Note: the PDK is modified. The flow below ran on IHP SG13G2 with a modified .lib file, in which the cells' delays, pin capacitances and power were randomly rescaled. The results are therefore not those of the original IHP SG13G2. The other PDK files (.lef, .gds, wire RC) are unchanged.

[config.mk]
export PLATFORM = ihp-sg13g2
export DESIGN_NAME = traffic_light_ctrl
export DESIGN_NICKNAME = d
export VERILOG_FILES = /design/src/rtl/traffic_pkg.sv /design/src/rtl/rr_next_dir.sv /design/src/rtl/traffic_light_ctrl.sv
export SDC_FILE = /design/constraint.sdc
export NUM_CORES = 1
export LEC_CHECK = 0
export CORE_MARGIN = 24
export CORE_UTILIZATION = 54
export CTS_BUF_LIST = sg13g2_buf_4
export DETAILED_ROUTE_END_ITERATION = 10
export DONT_BUFFER_PORTS = 1
export GPL_ROUTABILITY_DRIVEN = 0
export GPL_TIMING_DRIVEN = 0
export HOLD_SLACK_MARGIN = 0.05
export LIB_FILES = /design/modified/sg13g2_stdcell_typ_1p20V_25C.lib
export PLACE_DENSITY = 0.72
export SKIP_LAST_GASP = 1
export SYNTH_ARGS = -nofsm -noshare
export SYNTH_HDL_FRONTEND = slang
export SYNTH_SLANG_ARGS = --single-unit
export TNS_END_PERCENT = 20
[constraint.sdc]
create_clock -name clk -period 1 [get_ports clk]
set_input_delay 0.2 -clock clk [delete_from_list [all_inputs] [get_ports clk]]
set_output_delay 0.2 -clock clk [all_outputs]
set_load 0.03 [all_outputs]
[src/rtl/traffic_pkg.sv]
// Shared encodings for the intersection controller: operating modes,
// legacy manual lamp commands and the FSM state set.
package traffic_pkg;

    localparam logic [1:0] MODE_AUTO   = 2'd0;
    localparam logic [1:0] MODE_FLASH  = 2'd1;
    localparam logic [1:0] MODE_HOLD   = 2'd2;
    localparam logic [1:0] MODE_MANUAL = 2'd3;

    localparam logic [1:0] CMD_RED    = 2'd0;
    localparam logic [1:0] CMD_YELLOW = 2'd1;
    localparam logic [1:0] CMD_GREEN  = 2'd2;

    typedef enum logic [2:0] {
        ST_ALLRED = 3'd0,
        ST_GREEN  = 3'd1,
        ST_YELLOW = 3'd2,
        ST_FLASH  = 3'd3,
        ST_HOLD   = 3'd4,
        ST_MANUAL = 3'd5
    } state_t;

    function automatic int max2(input int a, input int b);
        return (a > b) ? a : b;
    endfunction

endpackage

[src/rtl/rr_next_dir.sv]
// Round-robin search for the next approach with demand, starting just after
// the approach that currently holds green; the active approach is never chosen.
module rr_next_dir #(
    parameter int NUM_DIR = 4
) (
    input  logic [NUM_DIR-1:0]         demand,
    input  logic [$clog2(NUM_DIR)-1:0] active_dir,
    output logic                       found,
    output logic [$clog2(NUM_DIR)-1:0] next_dir
);

    localparam int DW = $clog2(NUM_DIR);

    logic [DW-1:0] idx;

    always_comb begin
        found    = 1'b0;
        next_dir = active_dir;
        idx      = '0;
        for (int i = 1; i < NUM_DIR; i++) begin
            idx = DW'((int'(active_dir) + i) % NUM_DIR);
            if (!found && demand[idx]) begin
                found    = 1'b1;
                next_dir = idx;
            end
        end
    end

endmodule

[src/rtl/traffic_light_ctrl.sv]
// Timed intersection controller: round-robin green with yellow and all-red
// clearance, plus flashing-yellow, all-red hold and manual lamp modes.
module traffic_light_ctrl
    import traffic_pkg::*;
#(
    parameter int NUM_DIR    = 4,
    parameter int GREEN_CYC  = 8,
    parameter int YELLOW_CYC = 3,
    parameter int ALLRED_CYC = 2,
    parameter int FLASH_HALF = 4
) (
    input  logic                       clk,
    input  logic                       reset,
    input  logic [1:0]                 mode,
    input  logic [NUM_DIR-1:0]         demand,
    input  logic [$clog2(NUM_DIR)-1:0] man_sel,
    input  logic [1:0]                 man_cmd,
    output logic [NUM_DIR-1:0]         red,
    output logic [NUM_DIR-1:0]         yellow,
    output logic [NUM_DIR-1:0]         green,
    output logic [$clog2(NUM_DIR)-1:0] active_dir,
    output logic [2:0]                 state_o
);

    localparam int DW   = $clog2(NUM_DIR);
    localparam int TMAX = max2(max2(GREEN_CYC, YELLOW_CYC), max2(ALLRED_CYC, FLASH_HALF));
    localparam int TW   = $clog2(TMAX + 1);

    state_t        state, state_nxt;
    logic [TW-1:0] timer, timer_nxt;
    logic [DW-1:0] next_dir, next_dir_nxt, active_nxt;
    logic          flash_on, flash_nxt;
    logic          expired;
    logic          found;
    logic [DW-1:0] rr_dir;
    logic [NUM_DIR-1:0] red_nxt, yellow_nxt, green_nxt;

    rr_next_dir #(.NUM_DIR(NUM_DIR)) u_rr (
        .demand     (demand),
        .active_dir (active_dir),
        .found      (found),
        .next_dir   (rr_dir)
    );

    // Timer parks at 1 so a green past its minimum keeps re-checking demand.
    assign expired = (timer == TW'(1));
    assign state_o = state;

    always_comb begin
        state_nxt    = state;
        timer_nxt    = (timer > TW'(1)) ? timer - TW'(1) : timer;
        active_nxt   = active_dir;
        next_dir_nxt = next_dir;
        flash_nxt    = flash_on;
        case (state)
            ST_ALLRED: begin
                if (expired) begin
                    if (mode == MODE_AUTO) begin
                        state_nxt  = ST_GREEN;
                        timer_nxt  = TW'(GREEN_CYC);
                        active_nxt = next_dir;
                    end else if (mode == MODE_FLASH) begin
                        state_nxt = ST_FLASH;
                        timer_nxt = TW'(FLASH_HALF);
                        flash_nxt = 1'b1;
                    end else if (mode == MODE_HOLD) begin
                        state_nxt = ST_HOLD;
                    end else begin
                        state_nxt = ST_MANUAL;
                    end
                end
            end
            ST_GREEN: begin
                if (expired && found) next_dir_nxt = rr_dir;
                if (mode != MODE_AUTO || (expired && found)) begin
                    state_nxt = ST_YELLOW;
                    timer_nxt = TW'(YELLOW_CYC);
                end
            end
            ST_YELLOW: begin
                if (expired) begin
                    state_nxt = ST_ALLRED;
                    timer_nxt = TW'(ALLRED_CYC);
                end
            end
            ST_FLASH: begin
                if (mode != MODE_FLASH) begin
                    state_nxt = ST_ALLRED;
                    timer_nxt = TW'(ALLRED_CYC);
                end else if (expired) begin
                    flash_nxt = !flash_on;
                    timer_nxt = TW'(FLASH_HALF);
                end
            end
            ST_HOLD: begin
                if (mode != MODE_HOLD) begin
                    state_nxt = ST_ALLRED;
                    timer_nxt = TW'(ALLRED_CYC);
                end
            end
            ST_MANUAL: begin
                if (mode != MODE_MANUAL) begin
                    state_nxt = ST_ALLRED;
                    timer_nxt = TW'(ALLRED_CYC);
                end
            end
            default: begin
                state_nxt = ST_ALLRED;
                timer_nxt = TW'(ALLRED_CYC);
            end
        endcase
    end

    // Lamps are decoded from the next state so they change with the state register.
    always_comb begin
        red_nxt    = '1;
        yellow_nxt = '0;
        green_nxt  = '0;
        case (state_nxt)
            ST_GREEN: begin
                red_nxt[active_nxt]   = 1'b0;
                green_nxt[active_nxt] = 1'b1;
            end
            ST_YELLOW: begin
                red_nxt[active_nxt]    = 1'b0;
                yellow_nxt[active_nxt] = 1'b1;
            end
            ST_FLASH: begin
                red_nxt    = '0;
                yellow_nxt = {NUM_DIR{flash_nxt}};
            end
            ST_MANUAL: begin
                if (int'(man_sel) < NUM_DIR) begin
                    if (man_cmd == CMD_YELLOW) begin
                        red_nxt[man_sel]    = 1'b0;
                        yellow_nxt[man_sel] = 1'b1;
                    end else if (man_cmd >= CMD_GREEN) begin
                        red_nxt[man_sel]   = 1'b0;
                        green_nxt[man_sel] = 1'b1;
                    end else if (man_cmd == CMD_RED) begin
                        red_nxt[man_sel] = 1'b1;
                    end
                end
            end
            default: ;
        endcase
    end

    always_ff @(posedge clk) begin
        if (reset) begin
            state      <= ST_ALLRED;
            timer      <= TW'(ALLRED_CYC);
            active_dir <= '0;
            next_dir   <= '0;
            flash_on   <= 1'b0;
            red        <= '1;
            yellow     <= '0;
            green      <= '0;
        end else begin
            state      <= state_nxt;
            timer      <= timer_nxt;
            active_dir <= active_nxt;
            next_dir   <= next_dir_nxt;
            flash_on   <= flash_nxt;
            red        <= red_nxt;
            yellow     <= yellow_nxt;
            green      <= green_nxt;
        end
    end

endmodule

[ihp-sg13g2_excerpts/config.mk]
# Some lines of ihp-sg13g2/config.mk
# A value set with ?= is a default, which the design's own settings replace.
export DONT_USE_CELLS += \
sg13g2_lgcp_1 \
sg13g2_sighold \
sg13g2_slgcp_1 \
sg13g2_dfrbp_2
export MIN_ROUTING_LAYER    ?= Metal2
export MAX_ROUTING_LAYER    ?= Metal5
[ihp-sg13g2_excerpts/tech.lef]
# Some lines of ihp-sg13g2/lef/sg13g2_tech.lef
LAYER Metal2
  TYPE ROUTING ;
  DIRECTION VERTICAL ;
  PITCH 0.48 ;
  WIDTH 0.20 ;
END Metal2
LAYER Metal3
  TYPE ROUTING ;
  DIRECTION HORIZONTAL ;
  PITCH 0.42 ;
  WIDTH 0.20 ;
END Metal3
LAYER Metal4
  TYPE ROUTING ;
  DIRECTION VERTICAL ;
  PITCH 0.48 ;
  WIDTH 0.20 ;
END Metal4
LAYER Metal5
  TYPE ROUTING ;
  DIRECTION HORIZONTAL ;
  PITCH 0.42 ;
  WIDTH 0.20 ;
END Metal5
# Some lines of ihp-sg13g2/lef/sg13g2_stdcell.lef
SITE CoreSite
  CLASS CORE ;
  SIZE 0.48 BY 3.78 ;
END CoreSite
[ihp-sg13g2_excerpts/setRC.tcl]
# Some lines of ihp-sg13g2/setRC.tcl
# kohm/um and pF/um, for estimates until the routed wires are extracted.
set_layer_rc -layer Metal2 -resistance 2.53519E-03 -capacitance 1.69121E-04
set_layer_rc -layer Metal3 -resistance 1.54329E-03 -capacitance 1.82832E-04
set_layer_rc -layer Metal4 -resistance 6.31424E-04 -capacitance 1.66454E-04
set_layer_rc -layer Metal5 -resistance 6.84051E-04 -capacitance 8.57431E-05
set_wire_rc -signal -resistance 2.07259E-03 -capacitance 1.73072E-04
set_wire_rc -clock -resistance 2.48603E-03 -capacitance 1.44812E-04
[ihp-sg13g2_excerpts/modified/cells.lib]
/* modified .lib: these are not the original PDK's values */
/* An excerpt, not the whole library; the values are the modified ones that the flow read. Cells:
   for some kinds of gate, the type with the most instances after synthesis (run 1). Some cells of
   the worst setup path after layout (run 1) are included. Delay tables are given for some arcs of
   that path, cut to the rows and columns near its slews and loads. Where several tables fit an
   arc's edges, the slowest sets its delay; tables that set no delay on this path are left out. The
   other tables are samples, cut to their first index points. Everything else is left out. */
/* /design/modified/sg13g2_stdcell_typ_1p20V_25C.lib (modified) */
library (sg13g2_stdcell_typ_1p20V_25C) {
  delay_model : table_lookup;
  capacitive_load_unit (1,pf);
  leakage_power_unit : "1pW";
  time_unit : "1ns";
  voltage_unit : "1V";
  input_threshold_pct_fall : 50;
  input_threshold_pct_rise : 50;
  nom_voltage : 1.2;
  output_threshold_pct_fall : 50;
  output_threshold_pct_rise : 50;
  slew_lower_threshold_pct_fall : 20;
  slew_lower_threshold_pct_rise : 20;
  slew_upper_threshold_pct_fall : 80;
  slew_upper_threshold_pct_rise : 80;
  power_lut_template (POWER_7x7ds1) {
    variable_1 : input_transition_time;
    variable_2 : total_output_net_capacitance;
  }
  lu_table_template (TIMING_DELAY_7x7ds1) {
    variable_1 : input_net_transition;
    variable_2 : total_output_net_capacitance;
  }
  power_lut_template (passive_POWER_7x1ds1) {
    variable_1 : input_transition_time;
  }
  cell (sg13g2_a21oi_1) {
    area : 9.072;
    cell_leakage_power : 224.375;
    pin (Y) {
      direction : "output";
      function : "!((A1*A2)+B1)";
      max_capacitance : 0.3;
      internal_power () {
        related_pin : "B1";
        rise_power (POWER_7x7ds1) {
          index_1 ("0.0186, 0.0966");
          index_2 ("0.001, 0.0234");
          values ( \
            "0.00224888, 0.00269757", \
            "0.00218927, 0.00244801" \
          );
        }
      }
    }
    pin (A1) {
      direction : "input";
      capacitance : 0.00343587;
    }
    pin (A2) {
      direction : "input";
      capacitance : 0.00347642;
    }
    pin (B1) {
      direction : "input";
      capacitance : 0.00328125;
    }
  }
  cell (sg13g2_a22oi_1) {
    area : 10.8486;
    pin (Y) {
      direction : "output";
      function : "!((A1*A2)+(B1*B2))";
      max_capacitance : 0.3;
      timing () {
        related_pin : "A1";
        timing_sense : negative_unate;
        timing_type : combinational;
        when : "(A2 * B1)";
        cell_fall (TIMING_DELAY_7x7ds1) {
          index_1 ("0.0186, 0.0966");
          index_2 ("0.001, 0.0234");
          values ( \
            "0.0244688, 0.0768185", \
            "0.0418474, 0.09994" \
          );
        }
      }
    }
    pin (A1) {
      direction : "input";
      capacitance : 0.00353812;
    }
    pin (A2) {
      direction : "input";
      capacitance : 0.00352909;
    }
    pin (B1) {
      direction : "input";
      capacitance : 0.00346317;
    }
    pin (B2) {
      direction : "input";
      capacitance : 0.00343754;
    }
  }
  cell (sg13g2_and2_1) {
    area : 9.072;
    cell_leakage_power : 233.937;
    pin (X) {
      direction : "output";
      function : "(A*B)";
      max_capacitance : 0.3;
      timing () {
        related_pin : "A";
        timing_sense : positive_unate;
        timing_type : combinational;
        cell_rise (TIMING_DELAY_7x7ds1) {
          index_1 ("0.0186, 0.0966");
          index_2 ("0.001, 0.0234");
          values ( \
            "0.0450823, 0.0918558", \
            "0.0669713, 0.114407" \
          );
        }
      }
    }
    pin (A) {
      direction : "input";
      capacitance : 0.00274596;
    }
    pin (B) {
      direction : "input";
      capacitance : 0.00273901;
    }
  }
  cell (sg13g2_buf_1) {
    area : 7.2576;
    cell_leakage_power : 145.618;
    pin (X) {
      direction : "output";
      function : "A";
      max_capacitance : 0.3;
    }
    pin (A) {
      direction : "input";
      capacitance : 0.00224076;
    }
  }
  cell (sg13g2_buf_4) {
    area : 14.5152;
    pin (X) {
      direction : "output";
      function : "A";
      max_capacitance : 1.2;
      timing () {
        related_pin : "A";
        timing_sense : positive_unate;
        timing_type : combinational;
        cell_fall (TIMING_DELAY_7x7ds1) {
          index_1 ("0.0186, 0.0966");
          index_2 ("0.001, 0.0936");
          values ( \
            "0.0555757, 0.112715", \
            "0.0888621, 0.146899" \
          );
        }
      }
    }
    pin (A) {
      direction : "input";
      capacitance : 0.00366513;
    }
  }
  cell (sg13g2_dfrbpq_1) {
    area : 48.9888;
    cell_leakage_power : 1021.03;
    pin (Q) {
      direction : "output";
      function : "IQ";
      max_capacitance : 0.3;
    }
    pin (CLK) {
      direction : "input";
      capacitance : 0.00240962;
      internal_power () {
        rise_power (passive_POWER_7x1ds1) {
          index_1 ("0.0186, 0.0966, 0.174");
          values ( \
            "0.00983165, 0.00948784, 0.00951134" \
          );
        }
      }
    }
    pin (D) {
      direction : "input";
      capacitance : 0.00123507;
    }
    pin (RESET_B) {
      direction : "input";
      capacitance : 0.00442539;
    }
    ff (IQ,IQN) {
      clear : "RESET_B'";
      clocked_on : "CLK";
      next_state : "D";
    }
  }
  cell (sg13g2_dfrbpq_2) {
    area : 50.8032;
    pin (Q) {
      direction : "output";
      function : "IQ";
      max_capacitance : 0.6;
      timing () {
        related_pin : "CLK";
        timing_sense : non_unate;
        timing_type : rising_edge;
        cell_rise (TIMING_DELAY_7x7ds1) {
          index_1 ("0.0186, 0.0966, 0.174");
          index_2 ("0.001, 0.0468, 0.078");
          values ( \
            "0.150731, 0.215321, 0.254524", \
            "0.184525, 0.249107, 0.28828", \
            "0.207644, 0.27221, 0.311347" \
          );
        }
      }
    }
    pin (CLK) {
      direction : "input";
      capacitance : 0.00241778;
    }
    pin (D) {
      direction : "input";
      capacitance : 0.00123825;
    }
    pin (RESET_B) {
      direction : "input";
      capacitance : 0.00446373;
    }
    ff (IQ,IQN) {
      clear : "RESET_B'";
      clocked_on : "CLK";
      next_state : "D";
    }
  }
  cell (sg13g2_inv_1) {
    area : 5.4432;
    cell_leakage_power : 71.8236;
    pin (Y) {
      direction : "output";
      function : "!(A)";
      max_capacitance : 0.3;
      timing () {
        related_pin : "A";
        timing_sense : negative_unate;
        timing_type : combinational;
        cell_rise (TIMING_DELAY_7x7ds1) {
          index_1 ("0.0186, 0.0966");
          index_2 ("0.001, 0.0234");
          values ( \
            "0.0203591, 0.0840479", \
            "0.0394351, 0.126105" \
          );
        }
      }
    }
    pin (A) {
      direction : "input";
      capacitance : 0.00367034;
    }
  }
  cell (sg13g2_mux2_1) {
    area : 18.144;
    cell_leakage_power : 500.068;
    pin (X) {
      direction : "output";
      function : "(!S*A0)+(S*A1)";
      max_capacitance : 0.3;
      timing () {
        related_pin : "A0";
        timing_sense : positive_unate;
        timing_type : combinational;
        cell_rise (TIMING_DELAY_7x7ds1) {
          index_1 ("0.0186, 0.0966");
          index_2 ("0.001, 0.0234, 0.039");
          values ( \
            "0.043547, 0.0824729, 0.10694", \
            "0.0631221, 0.102231, 0.126752" \
          );
        }
      }
    }
    pin (A0) {
      direction : "input";
      capacitance : 0.00328105;
    }
    pin (A1) {
      direction : "input";
      capacitance : 0.00340384;
    }
    pin (S) {
      direction : "input";
      capacitance : 0.00595937;
    }
  }
  cell (sg13g2_nand2_1) {
    area : 7.2576;
    cell_leakage_power : 192.552;
    pin (Y) {
      direction : "output";
      function : "!(A*B)";
      max_capacitance : 0.3;
    }
    pin (A) {
      direction : "input";
      capacitance : 0.00245304;
    }
    pin (B) {
      direction : "input";
      capacitance : 0.0025314;
    }
  }
  cell (sg13g2_nand2b_2) {
    area : 14.5152;
    pin (Y) {
      direction : "output";
      function : "!(!A_N*B)";
      max_capacitance : 0.6;
      timing () {
        related_pin : "B";
        timing_sense : negative_unate;
        timing_type : combinational;
        cell_fall (TIMING_DELAY_7x7ds1) {
          index_1 ("0.0186, 0.0966");
          index_2 ("0.001, 0.0468");
          values ( \
            "0.0222722, 0.104568", \
            "0.0393242, 0.138005" \
          );
        }
      }
    }
    pin (A_N) {
      direction : "input";
      capacitance : 0.00186973;
    }
    pin (B) {
      direction : "input";
      capacitance : 0.00477331;
    }
  }
  cell (sg13g2_nor2_1) {
    area : 7.2576;
    cell_leakage_power : 150.092;
    pin (Y) {
      direction : "output";
      function : "!(A+B)";
      max_capacitance : 0.3;
    }
    pin (A) {
      direction : "input";
      capacitance : 0.00380085;
    }
    pin (B) {
      direction : "input";
      capacitance : 0.00364882;
    }
  }
  cell (sg13g2_nor4_2) {
    area : 21.7728;
    pin (Y) {
      direction : "output";
      function : "!(A+B+C+D)";
      max_capacitance : 0.6;
      timing () {
        related_pin : "B";
        timing_sense : negative_unate;
        timing_type : combinational;
        cell_rise (TIMING_DELAY_7x7ds1) {
          index_1 ("0.0186, 0.0966");
          index_2 ("0.001, 0.0468");
          values ( \
            "0.104274, 0.373585", \
            "0.129137, 0.39975" \
          );
        }
      }
    }
    pin (A) {
      direction : "input";
      capacitance : 0.0071986;
    }
    pin (B) {
      direction : "input";
      capacitance : 0.00714645;
    }
    pin (C) {
      direction : "input";
      capacitance : 0.00709007;
    }
    pin (D) {
      direction : "input";
      capacitance : 0.00691746;
    }
  }
  cell (sg13g2_o21ai_1) {
    area : 9.072;
    cell_leakage_power : 295.071;
    pin (Y) {
      direction : "output";
      function : "!((A1+A2)*B1)";
      max_capacitance : 0.3;
      timing () {
        related_pin : "A1";
        timing_sense : negative_unate;
        timing_type : combinational;
        cell_rise (TIMING_DELAY_7x7ds1) {
          index_1 ("0.0186, 0.0966");
          index_2 ("0.001, 0.0234");
          values ( \
            "0.0407733, 0.136412", \
            "0.0581625, 0.15618" \
          );
        }
      }
      internal_power () {
        related_pin : "B1";
        rise_power (POWER_7x7ds1) {
          index_1 ("0.0186, 0.0966");
          index_2 ("0.001, 0.0234, 0.039");
          values ( \
            "0.00179519, 0.00233957, 0.00233149", \
            "0.00163261, 0.00208938, 0.00213069" \
          );
        }
      }
    }
    pin (A1) {
      direction : "input";
      capacitance : 0.0032704;
    }
    pin (A2) {
      direction : "input";
      capacitance : 0.00324038;
    }
    pin (B1) {
      direction : "input";
      capacitance : 0.00311334;
    }
  }
  cell (sg13g2_or2_1) {
    area : 9.072;
    cell_leakage_power : 251.62;
    pin (X) {
      direction : "output";
      function : "(A+B)";
      max_capacitance : 0.3;
    }
    pin (A) {
      direction : "input";
      capacitance : 0.00306125;
    }
    pin (B) {
      direction : "input";
      capacitance : 0.00284843;
    }
  }
  cell (sg13g2_or3_2) {
    area : 14.5152;
    pin (X) {
      direction : "output";
      function : "(A+B+C)";
      max_capacitance : 0.6;
      timing () {
        related_pin : "C";
        timing_sense : positive_unate;
        timing_type : combinational;
        cell_rise (TIMING_DELAY_7x7ds1) {
          index_1 ("0.174, 0.3294");
          index_2 ("0.001, 0.0468, 0.078");
          values ( \
            "0.100709, 0.157511, 0.190218", \
            "0.130561, 0.190908, 0.223135" \
          );
        }
      }
    }
    pin (A) {
      direction : "input";
      capacitance : 0.00320626;
    }
    pin (B) {
      direction : "input";
      capacitance : 0.00312671;
    }
    pin (C) {
      direction : "input";
      capacitance : 0.00297192;
    }
  }
  cell (sg13g2_tiehi) {
    area : 7.2576;
    cell_leakage_power : 132.971;
    pin (L_HI) {
      direction : "output";
      function : "1";
    }
  }
  cell (sg13g2_xnor2_1) {
    area : 14.5152;
    cell_leakage_power : 251.249;
    pin (Y) {
      direction : "output";
      function : "!(A^B)";
      max_capacitance : 0.3;
      timing () {
        related_pin : "A";
        timing_sense : non_unate;
        timing_type : combinational;
        cell_rise (TIMING_DELAY_7x7ds1) {
          index_1 ("0.0186, 0.0966");
          index_2 ("0.001, 0.0234, 0.039");
          values ( \
            "0.0348135, 0.119306, 0.176862", \
            "0.0524402, 0.139893, 0.197683" \
          );
        }
      }
    }
    pin (A) {
      direction : "input";
      capacitance : 0.0047223;
    }
    pin (B) {
      direction : "input";
      capacitance : 0.00427418;
    }
  }
}
(results with the modified .lib)
Word-level counts from Yosys, hierarchy flattened
Index checks and enable logic that the tools add are counted.
{ "totals": {"ff_bits": 24, "input_bits": 12, "out_inout_bits": 17, "wordCells": 107} }
{ "op_classes": {"addsub": 4, "magnitude_cmp": 9, "eq_ne": 16, "muxes": 54, "n_bitwise": 2, "reduce_logical": 14} }
{ "ops": {"columns": ["op", "count"], "rows": [
  ["4-bit 2-to-1 mux", 15],
  ["3-bit 2-to-1 mux", 8],
  ["4-bit one-hot mux with 3 select lines", 2],
  ["4-bit one-hot mux with 6 select lines", 1],
  ["3-bit one-hot mux with 6 select lines", 1],
  ["2-bit by 3-bit < comparator with 1-bit output, second input constant", 5],
  ["1-bit 2-to-1 mux", 14],
  ["3-bit by 2-bit == test with 1-bit output, second input constant", 4],
  ["2-bit 2-to-1 mux", 6],
  ["3-bit == test, second input constant", 3],
  ["4-bit inverter", 2],
  ["4-bit one-hot mux with 2 select lines", 1],
  ["1-bit binary-select mux with 2-bit select", 3],
  ["3-bit by 1-bit == test with 1-bit output, second input constant", 2],
  ["1-bit logical AND", 5],
  ["2-bit adder, second input constant", 2],
  ["1-bit demux with 2-bit select", 2],
  ["2-bit by 1-bit == test with 1-bit output, second input constant", 2],
  ["4-bit by 1-bit == test with 1-bit output, second input constant", 1],
  ["2-bit by 1-bit >= comparator with 1-bit output, second input constant", 2],
  ["4-bit by 1-bit greater-than comparator with 1-bit output, second input constant", 1],
  ["2-bit != test, second input constant", 2],
  ["4-bit by 1-bit subtractor with 4-bit output, second input constant", 1],
  ["1-bit logical NOT", 3],
  ["11 further kinds", 11]
]} }

Logic depth before layout (Yosys ltp)
Gate-level depths: netlist (run 1).
{ "logic_depth": {"depth_word": 17, "depth_mapped": 8, "depth_no_buf": 7} }

By module
From an unflattened synthesis (run 1), not the netlist that was laid out.
{ "unflattened": {"cells_unflattened": 227, "area_unflattened_um2": 3236.6} }
{ "modules_own_cells": {"columns": ["module", "instances", "cells_per_inst", "area_each_um2", "seq_area_each_um2"], "rows": [
  ["traffic_light_ctrl", 1, 207, 2988.2, 1175.7],
  ["rr_next_dir", 1, 20, 248.5, 0.0]
]} }

Worst setup path after synthesis (run 1)
Ideal clock, no wire load.
{ "synth_path": {"path_kind": "register to register", "from": "reg active_dir[0]", "to": "reg red[0]", "setup_time_ns": 0.107, "arrival_ns": 1.013, "required_time_ns": 0.893, "setup_slack_ns": -0.120, "stages_incl_launch_ff": 9, "path_buffers": 1, "period_less_slack_ns": 1.120, "path_cell_list": "dfrbpq_1 buf_8 nand2b_1 nor4_2 nor4_2 nor3_2 o21ai_1 nor2b_1 or3_1"} }
{ "synth_via": {"elab_chain_len": 17, "elab_cells_between_ends": 35, "cone_classes": "3 x add/sub; 2 x order compare; 4 x eq/ne; 17 x mux; 1 x bitwise; 8 x reduce/logical"} }
{ "synth_lines": {"columns": ["item", "line", "rtl"], "rows": [
  ["from (decl)", "traffic_light_ctrl.sv:21", "output logic [$clog2(NUM_DIR)-1:0] active_dir,"],
  ["from (signal assigned)", "traffic_light_ctrl.sv:162", "active_dir <= active_nxt;"],
  ["2-bit by 1-bit adder with 2-bit output", "rr_next_dir.sv:21", "idx = DW'((int'(active_dir) + i) % NUM_DIR);"],
  ["1-bit binary-select mux with 2-bit select", "rr_next_dir.sv:22", "if (!found && demand[idx]) begin"],
  ["1-bit 2-to-1 mux (implied by the code)", "rr_next_dir.sv:22", null],
  ["1-bit 2-to-1 mux", "rr_next_dir.sv:22", null],
  ["1-bit logical NOT", "rr_next_dir.sv:22", null],
  ["1-bit logical AND", "rr_next_dir.sv:22", null],
  ["1-bit 2-to-1 mux", "rr_next_dir.sv:22", null],
  ["1-bit logical NOT", "rr_next_dir.sv:22", null],
  ["1-bit logical AND", "rr_next_dir.sv:22", null],
  ["1-bit 2-to-1 mux", "rr_next_dir.sv:22", null],
  ["1-bit logical AND", "traffic_light_ctrl.sv:75", "if (mode != MODE_AUTO || (expired && found)) begin"],
  ["1-bit logical OR", "traffic_light_ctrl.sv:75", null],
  ["3-bit 2-to-1 mux", "traffic_light_ctrl.sv:75", null],
  ["3-bit one-hot mux with 6 select lines", "traffic_light_ctrl.sv:55", "case (state)"],
  ["3-bit by 1-bit == test with 1-bit output or 3-bit by 2-bit == test with 1-bit output (tied branches)", "traffic_light_ctrl.sv:119", "case (state_nxt)"],
  ["2-bit OR reduction (no line)", null, null],
  ["4-bit one-hot mux with 3 select lines (*)", "traffic_light_ctrl.sv:119", null],
  ["to (signal assigned)", "traffic_light_ctrl.sv:165", "red <= red_nxt;"],
  ["to (decl)", "traffic_light_ctrl.sv:18", "output logic [NUM_DIR-1:0] red,"]
]} }
Every way passes the cells marked *; elsewhere a longest branch is shown, timed or not. The select of a mux whose other input is x is not followed.
A chain may end at the register's enable or synchronous reset.

Final worst setup path (run 1)
{ "layout_path": {"from": "reg active_dir[0]", "to": "reg yellow[3]"} }
{ "layout_via": {"elab_chain_len": 16, "elab_cells_between_ends": 32, "cone_classes": "3 x add/sub; 2 x order compare; 3 x eq/ne; 17 x mux; 7 x reduce/logical"} }
{ "layout_lines": {"columns": ["item", "line", "rtl"], "rows": [
  ["2-bit by 1-bit adder with 2-bit output", "rr_next_dir.sv:21", null],
  ["1-bit binary-select mux with 2-bit select", "rr_next_dir.sv:22", null],
  ["1-bit 2-to-1 mux (implied by the code)", "rr_next_dir.sv:22", null],
  ["1-bit 2-to-1 mux", "rr_next_dir.sv:22", null],
  ["1-bit logical NOT", "rr_next_dir.sv:22", null],
  ["1-bit logical AND", "rr_next_dir.sv:22", null],
  ["1-bit 2-to-1 mux", "rr_next_dir.sv:22", null],
  ["1-bit logical NOT", "rr_next_dir.sv:22", null],
  ["1-bit logical AND", "rr_next_dir.sv:22", null],
  ["1-bit 2-to-1 mux", "rr_next_dir.sv:22", null],
  ["1-bit logical AND", "traffic_light_ctrl.sv:75", null],
  ["1-bit logical OR", "traffic_light_ctrl.sv:75", null],
  ["3-bit 2-to-1 mux", "traffic_light_ctrl.sv:75", null],
  ["3-bit one-hot mux with 6 select lines", "traffic_light_ctrl.sv:55", null],
  ["3-bit == test or 3-bit by 2-bit == test with 1-bit output (tied branches)", "traffic_light_ctrl.sv:119", null],
  ["4-bit one-hot mux with 3 select lines (*)", "traffic_light_ctrl.sv:119", null],
  ["to (signal assigned)", "traffic_light_ctrl.sv:166", "yellow <= yellow_nxt;"],
  ["to (decl)", "traffic_light_ctrl.sv:19", "output logic [NUM_DIR-1:0] yellow,"]
]} }
Marks and branches as above.

Use of the excerpt's cells after synthesis (run 1)
{ "synth_cells_by_type": {"columns": ["cell", "count", "area_um2"], "rows": [
  ["dfrbpq_1", 24, 1175.7],
  ["o21ai_1", 21, 190.5],
  ["a21oi_1", 20, 181.4],
  ["nor2_1", 19, 137.9],
  ["nand2_1", 18, 130.6],
  ["and2_1", 10, 90.7],
  ["a22oi_1", 9, 97.6],
  ["inv_1", 7, 38.1],
  ["or2_1", 6, 54.4],
  ["buf_1", 6, 43.5],
  ["mux2_1", 4, 72.6],
  ["nor4_2", 3, 65.3],
  ["or3_2", 2, 29.0],
  ["xnor2_1", 2, 29.0],
  ["nand2b_2", 1, 14.5],
  ["tiehi", 1, 7.3],
  ["other types (19)", 69, 763.9],
  ["all cells", 222, 3122.2]
]} }

Cell delays on the worst setup path of the routed design (run 1)
Extracted parasitics: loads include the wires, and delays are computed at the effective capacitance, not at the whole load.
{ "layout_launch": {"path_kind": "register to register", "launch_clock_arrival_ns": 0.1622} }
{ "layout_path_arcs": {"columns": ["cell", "pins", "edge_in_out", "input_wire_delay_ns", "input_slew_ns", "load_cap_pF", "cell_delay_ns"], "rows": [
  ["dfrbpq_2", "CLK to Q", "rise to rise", 0.0000, 0.0348, 0.0426, 0.2159],
  ["buf_8", "A to X", "rise to rise", 0.0005, 0.0868, 0.0255, 0.0877],
  ["nand2b_2", "B to Y", "rise to fall", 0.0004, 0.0255, 0.0161, 0.0513],
  ["nor4_2", "B to Y", "fall to rise", 0.0002, 0.0489, 0.0145, 0.1935],
  ["or3_2", "C to X", "rise to rise", 0.0001, 0.1747, 0.0096, 0.1115],
  ["a22oi_1", "A1 to Y", "rise to fall", 0.0000, 0.0291, 0.0180, 0.0671],
  ["nor2_2", "B to Y", "fall to rise", 0.0001, 0.0740, 0.0138, 0.0882],
  ["nand4_1", "A to Y", "rise to fall", 0.0002, 0.0780, 0.0063, 0.0975],
  ["buf_4", "A to X", "fall to fall", 0.0001, 0.0882, 0.0195, 0.0967],
  ["o21ai_1", "A1 to Y", "fall to rise", 0.0003, 0.0277, 0.0042, 0.0566]
]} }
{ "layout_path_end": {"arrival_ns": 1.2301, "required_time_ns": 1.0538, "setup_slack_ns": -0.1763} }

(results with the modified .lib)
==> impl_summary.md, run 1 <==
Status
The flow ran to the end, but the final reports show violations. The checks that failed: negative setup slack.

Critical path
The startpoint of the worst-slack reg-to-reg timing path is active_dir[0]. Setup slack on the worst reg-to-reg path comes out at -0.18 ns. The number of buffers and inverters on the critical path is 2. For this design, the slowest cell found on the critical path is dfrbpq_2.

STA puts the critical path data required time at 1.05 ns. The arrival time of the worst setup path is 1.23 ns. The maximum fanout count along the critical path is 4. The category of the most critical setup path is flip-flop to flip-flop. In this run the critical register-to-register path is captured at yellow[3]. The kind of start point of the critical path is a flip-flop.

Counting cells, the worst reg-to-reg path comes to 9. The critical path goes through buf_8 > nand2b_2 > nor4_2 > or3_2 > a22oi_1 > nor2_2 > nand4_1 > buf_4 > o21ai_1. The largest single stage delay on the critical path is 0.22 ns.

STA classifies the critical path endpoint as a flip-flop. The cell type group with the largest total delay on the critical path is simple AND/OR/NAND/NOR gates.

STA
The max-slew violation total from the final report came to 0. In the finished design, the share of the clock period the worst path needs comes to 118%. The transition time of the tightest slew-check pin is 0.225 ns. The final hold violation count came to 0. Timing would allow up to 850 MHz. The worst clock skew on the final layout is 0.00536 ns. The relative slew slack is 91.0%.

The worst setup margin is -0.176 ns. The final critical delay including setup and external delays is 1.18 ns. Setup repair after global routing could not meet its margin everywhere. The number of max-fanout violations in the final report is 0. For the final routed database, the setup TNS stands at -2.46 ns. Setup violations remaining at the end of the flow were counted as 20.

Route
After detailed routing, the number of remaining DRC violations is 0. After detailed routing, the total wire length is 6440 um. The iteration-0 DRC count of the detailed router is 98. The via density per instance is 6.04. The number of vias in the routed layout is 1680. Before antenna repair, the detailed router went through 4 iterations. After detailed routing, the average wire length per cell comes to 23.1 um.

In this run the remaining antenna-violating nets after routing total 0.

Clocking
The clock insertion delay at the later pin of the skew report is 0.17 ns. The post-CTS clock slew at the launch and capture registers of the worst setup and hold paths is 0.03 ns. Buffers inserted during clock tree synthesis total 5. The clock root buffer is buf_4. Counting every sink on the clock net gives 24. The number of buffers between clock root and the deepest sink is 2. The CTS tree is done. The H-tree depth is 2.

Layout
The number of fill cells is 304. The multi-input logic area is 0.00185 sq mm. The area taken by flip-flops and latches is 0.00118 sq mm. The share of post-route cells with drive strength above 1 is 15.5%. The number of antenna diodes in the final layout is 0. The synthesis-to-layout area growth is 16.6%. Leaving out fill and tap cells, the most frequent cells in the layout are buf_1 (26), tiehi (24), o21ai_1 (21).

The design area is 0.00364 sq mm. The most common cell after layout, fill and taps aside is buf_1. The layout net count is 291.

Pwr
The standby leakage power is 268 nW. Total power for the finished layout comes to 1.94 mW. The cell area power density is 532 mW/mm^2. VDD sags by at most 5700 uV.

GRT
Entering global routing, the biggest net connects 9 pins. The global-route usage over all layers is 5.66%. The total overflow left after global routing is 0. The number of global-route vias before repair is 1721. The first global-routing pass estimated 10000 um of wire. The number of antenna violations at the first check in global routing came to 0. Global routing consumed, on the Metal2 layer, 14.1% of the routing resources. For this run, global-route usage on Metal3 was measured as 8.97%. For this run, global-route usage on Metal4 was measured as 0.209%. The global-route layer with the greatest usage is Metal2.

Die
The die area is 0.0154 sq mm. 29 I/O pins were placed. The height of the chip is 124 um.

The number of cell rows is 19. For this floorplan the total number of well-tap instances is 0. The total area inside the core boundary comes to 0.00545 sq mm. The width of the die is 124 um. The initial utilization of the core area, before any placement, comes to 57.3%.

Logic synthesis
A synthesized cell averages 14.1 sq um. The proportion of synthesized chip area in sequential cells is 37.7%. The cell area that synthesis handed to floorplanning was 0.00312 sq mm. The count of distinct cell types in the synthesized netlist is 35. The count of warnings emitted by yosys is 1. The dominant register cell in the synthesized netlist is dfrbpq_1. The number of synthesized register bits is 24. The synthesized netlist cell count is 222.

Placement
Buffers placed on the I/O ports in this run total 0. The placement-stage worst setup slack is -0.367 ns. The final HPWL from detailed placement is 4880 um.

The post-detailed-placement cell area is 0.00335 sq mm.

Run
The number of max-cap violations is 0.

Hold path
The number of stages on the worst hold path is 2. The worst hold path begins at man_sel[1]. The worst hold path terminates at green[3]. The tightest min-delay check is of the primary input to flip-flop type.
timing repair:
| item | CTS | global route |
|---|---|---|
| setup endpoints to repair | 20 | 22 |
| gates resized for setup | 6 | 10 |
| hold buffers | 0 | 0 |
| pin swaps | 6 | 8 |
| setup buffers | 11 | 10 |
| cloned | 0 | 0 |
sequential cells by signal, summed over array words and instances, names as in the netlist:
signal      cells
timer           4
flash_on        1
red             4
next_dir        2
yellow          4
state_o         3
active_dir      2
green           4
worst reg2reg max path, stage by stage (launching register included):
cell and delay (ns):
dfrbpq_2 0.22, buf_8 0.09, nand2b_2 0.05, nor4_2 0.19
or3_2 0.11, a22oi_1 0.07, nor2_2 0.09, nand4_1 0.10
buf_4 0.10, o21ai_1 0.06
report_power, final:
group	switching, mW	total, mW	internal (mW)
combinational	0.159	0.292	0.133
clock	0.184	0.426	0.242
sequential	0.0398	1.22	1.18
total	0.383	1.94	1.55
metal layers:
| metal | wire, um | vias to the layer above |
|---|---|---|
| Metal1 | - | 879 |
| Metal2 | 3460 | 749 |
| Metal3 | 2700 | 50 |
| Metal4 | 254 | 2 |
| Metal5 | 16 | - |
area by class of cell:
type / instances / share of cell area (%)
Sequential cell: 24 / 32.5
Clock inverter: 1 / 0.149
Multi-Input combinational cell: 181 / 50.7
Inverter: 7 / 1.05
Clock buffer: 5 / 1.99
Timing Repair Buffer: 27 / 6.43
Tie cell: 24 / 4.78
Buffer: 9 / 2.34
Yosys cell counts, drive strengths merged, types with 5 or more instances:
cell / n / share of area (%)
nand2b: 11 / 3.4
o21ai: 21 / 6.1
nor2: 22 / 5.5
nor2b: 18 / 5.3
nor4: 5 / 2.8
nor3: 7 / 2.3
inv: 7 / 1.2
and2: 10 / 2.9
or3: 6 / 2.6
nand2: 19 / 4.5
a21o: 8 / 3.3
or2: 7 / 2.1
mux2: 7 / 4.2
a21oi: 20 / 5.8
dfrbpq: 24 / 38
buf: 9 / 2.7
a22oi: 9 / 3.1
how the worst max path moves through the flow:
stage	slack (ns)	startpoint	cells after the start	endpoint
finish	-0.18	active_dir[0]	9	yellow[3]
global route	-0.28	active_dir[0]	9	yellow[3]
floorplan	-0.04	active_dir[0]	8	red[0]
CTS	-0.25	active_dir[0]	10	yellow[3]
detailed placement	-0.37	active_dir[0]	9	yellow[3]
global placement	-0.24	state_o[0]	7	green[1]
stage by stage:
| stage | instances | hold slack (ns) | util [%] |
|---|---|---|---|
| finish | 278 | 0.117 | 66.9 |
| detailed placement | 252 | 0.268 | 61.5 |
| CTS | 269 | 0.115 | 65.4 |
| floorplan | 245 | 0.253 | - |
| global route | 278 | 0.110 | 66.9 |
| global placement | 245 | 0.267 | 60.6 |
cell families after synthesis:
kind of cell | share of synthesized area (%)
buffers and inverters | 3.95
other | 0.232
AND/OR/NAND/NOR | 34.2
multiplexers | 4.24
flip-flops | 37.7
XOR/XNOR | 0.930
AO/OA/AOI/OAI | 18.8
Power figures use the tool's default switching activity.
==> run 2: changes to the inputs <==
--- a/config.mk
+++ b/config.mk
@@ -5,16 +5,16 @@
 export SDC_FILE = /design/constraint.sdc
 export NUM_CORES = 1
 export LEC_CHECK = 0
+export ABC_AREA = 1
 export CORE_MARGIN = 24
 export CORE_UTILIZATION = 54
 export CTS_BUF_LIST = sg13g2_buf_4
 export DETAILED_ROUTE_END_ITERATION = 10
 export DONT_BUFFER_PORTS = 1
 export GPL_ROUTABILITY_DRIVEN = 0
-export GPL_TIMING_DRIVEN = 0
 export HOLD_SLACK_MARGIN = 0.05
 export LIB_FILES = /design/modified/sg13g2_stdcell_typ_1p20V_25C.lib
-export PLACE_DENSITY = 0.72
+export PLACE_DENSITY = 0.69
 export SKIP_LAST_GASP = 1
 export SYNTH_ARGS = -nofsm -noshare
 export SYNTH_HDL_FRONTEND = slang
==> constraint.sdc (replaced) <==
create_clock -name clk -period 1.27 [get_ports clk]
set_input_delay 0.254 -clock clk [delete_from_list [all_inputs] [get_ports clk]]
set_output_delay 0.254 -clock clk [all_outputs]
set_load 0.03 [all_outputs]
(results with the modified .lib)
==> run 2 against run 1 <==
The run now ends clean; sequential share of layout area grew 3.5 points; cell area shrank 10%; die area shrank 3.0%; sequential cell count is the same; sequential power shrank 9.8%; clock power shrank 22%.
==> impl_summary.md, run 2 <==
Critical path
The delay of the slowest cell on the worst path came to 0.19 ns (-0.03 ns). The endpoint identified for the worst register-to-register timing path is green[3]. The register-to-register path setup slack is 0.08 ns (+0.25 ns). The arrival time of the worst setup path is 1.25 ns (+0.02 ns). STA classifies the critical path startpoint as a flip-flop. The maximum fanout count along the critical path is 7 (+3).

The nature of the critical path endpoint is a flip-flop. Walking the worst path, the cells encountered are nor2_2 > nand3_1 > nor2_2 > a21oi_2 > o21ai_1 > nand3_1 > a21oi_2 > buf_8 > nand2_2 > a21oi_1. The critical path data required time is 1.33 ns (+0.28 ns). The largest individual stage delay along the critical path comes from the cell dfrbpq_1. The worst-case reg-to-reg path depth was 10 (+1). The startpoint identified for the worst register-to-register timing path is timer[2].

The worst setup path is of the flip-flop to flip-flop kind.

Hold path
The number of stages on the worst hold path is 1 (-1). The type of the worst min-delay path is primary input to flip-flop. The endpoint with the worst hold slack is next_dir[1]. The worst hold path begins at reset.

Logic synthesis
The count of distinct cell types in the synthesized netlist is 26 (-26%). The number of synthesized register bits is 24 (unchanged). The area fraction of the dominant cell type after synthesis came to 39.6% (+2.0 points). The proportion of synthesized chip area in sequential cells was 39.6% (+2.0 points). The synthesized netlist cell count is 233 (+5.0%).

The library cell with the highest instance count after synthesis is nand2_1. The average cell area after synthesis came to 12.7 sq um (-9.4%). After synthesis, the most frequently instantiated cells are nand2_1 (36), a21oi_1 (35), inv_1 (29). Yosys attributes the largest share of cell area to dfrbpq_1 (40%), a21oi_1 (11%), nand2_1 (8.8%). The summed instance area of the synthesized netlist is 0.00297 sq mm (-4.9%). The count of warnings emitted by yosys is 1 (unchanged).

The dominant register cell in the synthesized netlist is dfrbpq_1. The dominant cell type by area after synthesis is dfrbpq_1.

Route
The iteration-0 DRC count of the detailed router came to 195 (+99%). The first-pass iteration count of the detailed router came to 4 (unchanged). The number of vias in the routed layout is 1596 (-5.0%).

The via density per instance was 5.93 (-1.8%). The routed length per placed instance is 21.6 um (-6.8%). The DRC violations left is 0 (unchanged).

The post-detailed-route count of antenna-violating nets is 0 (unchanged). The routed wire length is 5800 um (-9.9%).

Layout
The share of post-route cells with drive strength above 1 is 9.29% (-6.2 points). The synthesis-to-layout area growth is 9.96%. The antenna diode instance count is 0 (unchanged). The end-of-flow core utilization came to 64.9% (-2.0 points). The post-layout instance count excluding filler cells is 269 (-3.2%). The top cell types in the final layout, fill and taps aside, are nand2_1 (35), a21oi_1 (35), inv_1 (28). The layout net count was 283 (-2.7%).

STA
The number of max-fanout violations in the final report is 0 (unchanged). The final hold violation count is 0 (unchanged). The worst clock skew on the final layout was 0.00595 ns (+0.000582 ns). The relative slew slack is 92.3% (+1.3 points).

The transition time of the tightest slew-check pin came to 0.192 ns (-0.0329 ns). The max-slew violation total from the final report came to 0 (unchanged). The final setup violation count is 0 (-100%). The final critical delay including setup and external delays came to 1.19 ns (+0.0163 ns). The portion of the clock cycle consumed by the worst path in the final layout is 93.9% (-24 points). The maximum frequency from static timing analysis is 839 MHz (-1.4%). Setup repair after global routing could not meet its margin everywhere.

Pwr
The cell-internal power is 1.39 mW (-11%). The cell area power density was 592 mW/mm^2 (+11%). The clock share of power is 17.2% (-4.8 points). The part of the power in registers came to 56.7% (-6.2 points). The reported net switching power is 0.542 mW (+42%). The standby leakage power is 267 nW (-0.37%). The logic gate share of total power is 26.1% (+11 points).

The worst IR drop on VDD was 4980 uV (-13%). The fraction of power spent switching nets is 28.0% (+8.3 points).

GRT
The maximum number of pins on one net before global-route repair is 10 (+1). The global-route wire length before repair is 9190 um (-8.5%). The final global-route overflow total is 0 (unchanged). The global-route usage over all layers is 5.49% (-0.17 points). The number of antenna violations at the first check in global routing is 0 (unchanged). The number of global-route vias before repair is 1530 (-11%).

Die
The die area is 0.0149 sq mm (-3.0%). The core box area is 0.00503 sq mm (-7.7%). The number of cell rows is 18 (-1). The top-level I/O count is 29 (unchanged). The width of the die was 122 um (-1.5%). The initial core utilization is 59.0% (+1.7 points). The tap cell count is 0 (unchanged).

The height of the chip came to 122 um (-1.5%).

Run
The number of max-cap violations is 0 (unchanged).

Clocking
The post-CTS clock slew at the launch and capture registers of the worst setup and hold paths is 0.04 ns (about the same). The number of hold buffers added after cts came to 0 (unchanged). The clock insertion delay at the later pin of the skew report is 0.17 ns (about the same). The H-tree depth is 2 (unchanged). The total clock sinks was 24 (unchanged). Clock tree synthesis selected as its root buffer the cell buf_4.

The number of buffers between clock root and the deepest sink was 2 (unchanged). The clock buffer count from CTS is 5 (unchanged). The CTS tree is done.

Placement
The number of cells in the design after placement was 262 (+4.0%). The count of input and output buffers was 0 (unchanged). The final HPWL from detailed placement was 4880 um (about the same).

Status
The run finished with clean final reports.
run 2: cell count changes in the layout (fill, tap and decap cells not counted), sizes merged, moves of 5 or more:
cell / before / now
nor4: 5 / 0
or3: 6 / 0
buf: 41 / 16
inv: 8 / 30
a21oi: 20 / 37
a21o: 8 / 1
mux2: 7 / 0
or2: 7 / 0
nor2b: 18 / 3
nand2: 19 / 47
nand3: 3 / 13
run 2: critical path, delay by kind of cell (launching register included):
kind,cells,cell delay (ns)
AOI/OAI and AO/OA,4,0.24
buffers and inverters,1,0.09
DFF,1,0.19
and+or+nand+nor,5,0.56
run 2: per-layer routing:
layer	wire length [um]	track usage (%)	part of all wire, %	vias to the layer above
Metal4	247	0	4.3	0
Metal5	0	0	0	-
Metal3	2590	8.57	45	63
Metal1	-	-	-	834
Metal2	2960	14.0	51	699
run 2: power groups by stage:
stage | sequential, mW | clock (mW) | combinational (mW)
floorplan | 1.11 | 0 | 0.373
global placement | 1.10 | 0 | 0.466
detailed placement | 1.11 | 0 | 0.482
CTS | 1.10 | 0.341 | 0.485
global route | 1.10 | 0.371 | 0.566
finish | 1.10 | 0.332 | 0.505
run 2: metrics by stage:
stage	area (sq um)	TNS [ns]	hold WS [ns]	setup WS, ns	power (mW)
2_1_floorplan	3140	0	0.240	0.216	1.48
3_3_place_gp	3170	0	0.248	0.139	1.57
3_5_place_dp	3170	0	0.251	0.0952	1.59
4_1_cts	3240	0	0.117	0.0665	1.92
5_1_grt	3260	-0.0241	0.107	-0.0122	2.04
6_report	3260	0	0.122	0.0774	1.93
run 2: how the worst max path moves through the flow:
| stage | startpoint | end | slack, ns | cells past startpoint |
|---|---|---|---|---|
| 3_5_place_dp | timer[2] | green[1] | 0.1 | 10 |
| 4_1_cts | timer[2] | green[3] | 0.07 | 10 |
| 2_1_floorplan | state_o[1] | green[3] | 0.22 | 10 |
| 6_report | timer[2] | green[3] | 0.08 | 10 |
| 3_3_place_gp | active_dir[0] | green[3] | 0.14 | 10 |
| 5_1_grt | active_dir[0] | green[3] | -0.01 | 11 |
run 2: layout make-up:
type                            count  area, sq um
Inverter                           30          167
Multi-Input combinational cell    175         1580
Tie cell                           24          174
Sequential cell                    24         1180
Clock buffer                        5         72.6
Timing Repair Buffer               11         96.2
Fill cell                         269         1770
run 2: cells by family after synthesis:
family	Yosys count	share of synthesized area, %
AOI/OAI and AO/OA	60	19.1
xor gates and xnor gates	4	1.96
buffers and inverters	33	7.09
DFF	24	39.6
other	1	0.245
and+or+nand+nor	111	32.0
run 2: repair_timing:
action | CTS | global route
resized for setup | 0 | 2
setup buffers | 0 | 2
endpoints found under the setup margin | 0 | 12
==> run 3: changes to the inputs <==
--- a/config.mk
+++ b/config.mk
@@ -12,6 +12,7 @@
 export DETAILED_ROUTE_END_ITERATION = 10
 export DONT_BUFFER_PORTS = 1
 export GPL_ROUTABILITY_DRIVEN = 0
+export GPL_TIMING_DRIVEN = 0
 export HOLD_SLACK_MARGIN = 0.05
 export LIB_FILES = /design/modified/sg13g2_stdcell_typ_1p20V_25C.lib
 export PLACE_DENSITY = 0.69
(results with the modified .lib)
==> run 3 against run 2 <==
Non-clock buffer count rose by 12; core utilization increased by 3.7 points; maximum frequency grew 1.9%; via count up 1.2%; critical path type unchanged; routed wire length fell by 2.2%; highest routed layer unchanged; combinational power up 5.0%; largest cell class unchanged; sequential share of layout area shrank 1.7 points.
==> impl_summary.md, run 3 (synthesized netlist as in run 2, its figures left out) <==
GRT
The global-route usage over all layers is 5.27% (-0.22 points). The maximum number of pins on one net before global-route repair is 10 (unchanged). The number of antenna violations at the first check in global routing is 0 (unchanged). The number of global-route vias before repair is 1573 (+2.8%). The final global-route overflow total is 0 (unchanged).

The global-route wire length before repair is 8860 um (-3.6%).

Critical path
The arrival time of the worst setup path came to 1.23 ns (-0.02 ns). The nature of the critical path endpoint is a flip-flop. The critical path data required time was 1.33 ns (about the same). In this design, the critical path's most frequently occurring cell is nand3_1. The startpoint of the worst-slack reg-to-reg timing path is state_o[1]. The critical-path cell with the highest stage delay is dfrbpq_2. The number of buffers and inverters on the critical path was 2 (+1). The critical path is of the flip-flop to flip-flop type.

Traced cell by cell, the critical path runs through inv_4 > nand3_1 > nor2_2 > nand2_2 > buf_1 > o21ai_1 > and2_1 > nand3_1 > a21oi_1. On the critical path the largest part of the delay comes from simple AND/OR/NAND/NOR gates. The kind of start point of the critical path is a flip-flop. The origin of the worst setup path is state_o[1]. The delay of the slowest cell on the worst path is 0.24 ns (+0.05 ns).

The maximum fanout count along the critical path is 8 (+1).

STA
The max-slew violation total from the final report is 0 (unchanged). The final hold violation count is 0 (unchanged). The worst clock skew on the final layout is 0.00815 ns (+0.00221 ns).

The final setup violation count was 0 (unchanged). The number of max-fanout violations in the final report is 0 (unchanged). The final critical delay including setup and external delays came to 1.17 ns (-0.0224 ns). The maximum frequency from static timing analysis is 855 MHz (+1.9%). The final setup TNS was 0 ns (unchanged). The relative slew slack was 90.4% (-1.9 points). The portion of the clock cycle consumed by the worst path in the final layout is 92.1% (-1.8 points). The transition time of the tightest slew-check pin is 0.240 ns (+0.0479 ns).

Layout
The end-of-flow core utilization is 68.6% (+3.7 points). The share of post-route cells with drive strength above 1 is 15.3% (+6.0 points). The layout net count is 295 (+4.2%). The area growth from synthesis to layout is 16.2%. The antenna diode instance count was 0 (unchanged). In the layout the commonest cells are nand2_1 (33), a21oi_1 (33), inv_1 (26).

Route
The via density per instance came to 5.75 (-3.1%). The routed length per placed instance was 20.2 um (-6.4%). The first-pass iteration count of the detailed router is 4 (unchanged).

The number of vias in the routed layout came to 1615 (+1.2%). The DRC violations left is 0 (unchanged). The routed wire length came to 5670 um (-2.2%). The post-detailed-route count of antenna-violating nets is 0 (unchanged). The iteration-0 DRC count of the detailed router is 127 (-35%).

Status
The flow ran to the end, and the final reports show no timing, DRC or antenna violations.

Pwr
The standby leakage power is 244 nW (-8.5%). The worst IR drop on VDD is 5530 uV (+11%). The cell area power density is 576 mW/mm^2 (-2.7%).

Clocking
The H-tree depth came to 2 (unchanged). The post-CTS clock slew at the launch and capture registers of the worst setup and hold paths came to 0.04 ns (about the same). The clock root buffer is buf_4. The number of buffers between clock root and the deepest sink is 2 (unchanged). The CTS tree is done. The number of hold buffers added after cts was 0 (unchanged).

The clock insertion delay at the later pin of the skew report is 0.17 ns (about the same). The total clock sinks was 24 (unchanged). The clock buffer count from CTS came to 5 (unchanged).

Hold path
The tightest min-delay check is of the primary input to flip-flop type. The launch point of the worst hold path is man_sel[0].

Die
The width of the die is 122 um (unchanged). The top-level I/O count was 29 (unchanged). The number of cell rows is 18 (unchanged). The core box area is 0.00503 sq mm (unchanged). The height of the chip is 122 um (unchanged).

The initial core utilization is 59.0% (unchanged). The die area is 0.0149 sq mm (unchanged). The tap cell count is 0 (unchanged).

Run
The number of max-cap violations is 0 (unchanged).

Placement
The count of input and output buffers came to 0 (unchanged). The final HPWL from detailed placement came to 4460 um (-8.8%).
## run 3: changes by cell type in the layout (fill, tap and decap cells not counted), moves of 3 or more
cell,previous run,this run
buf_1,10,17
dfrbpq_2,0,5
buf_8,1,4
dfrbpq_1,24,19
## run 3: where the power goes
group / internal, mW / switching [mW]
sequential: 1.02 / 0.104
clock: 0.189 / 0.149
combinational: 0.226 / 0.304
## run 3: layout make-up
class	count	area, sq um
Inverter	30	178
Buffer	3	54.4
Fill cell	263	1580
Tie cell	24	174
Timing Repair Buffer	20	181
Sequential cell	24	1180
Multi-Input combinational cell	175	1600
Clock buffer	5	72.6
## run 3: repair_timing
item | CTS | global route
setup buffers | 4 | 13
endpoints found under the setup margin | 12 | 12
pin swaps | 3 | 9
resized for setup | 9 | 16
cloned | 0 | 0
## run 3: worst reg2reg max path: stages (launching register included)
cell      delay, ns
dfrbpq_2       0.24
inv_4          0.05
nand3_1        0.11
nor2_2         0.15
nand2_2        0.06
buf_1          0.13
o21ai_1        0.11
and2_1         0.10
nand3_1        0.07
a21oi_1        0.05
## run 3: worst paths after layout
path              slack [ns]     endpoint  cells after the start
setup / recovery         0.1     green[0]                      9
hold / removal          0.21    yellow[2]                      3
setup reg to reg         0.1     green[0]                      9
hold reg to reg         0.27  next_dir[1]                      2
## run 3: per-layer routing
| metal | GRT usage (%) | wire length [um] |
|---|---|---|
| Metal2 | 12.4 | 2790 |
| Metal3 | 9.07 | 2700 |
| Metal4 | 0 | 176 |
| Metal5 | 0 | 0 |
## run 3: per-stage QoR
stage	area [sq um]	hold WS (ns)	cells	total power, mW	setup slack [ns]
6_report	3450	0.212	281	1.99	0.0998
5_1_grt	3450	0.206	281	2.09	-0.00513
4_1_cts	3290	0.207	269	1.94	0.00226
3_5_place_dp	3160	0.254	260	1.58	-0.227
3_3_place_gp	3140	0.251	256	1.57	0.0178
2_1_floorplan	3140	0.240	256	1.48	0.216
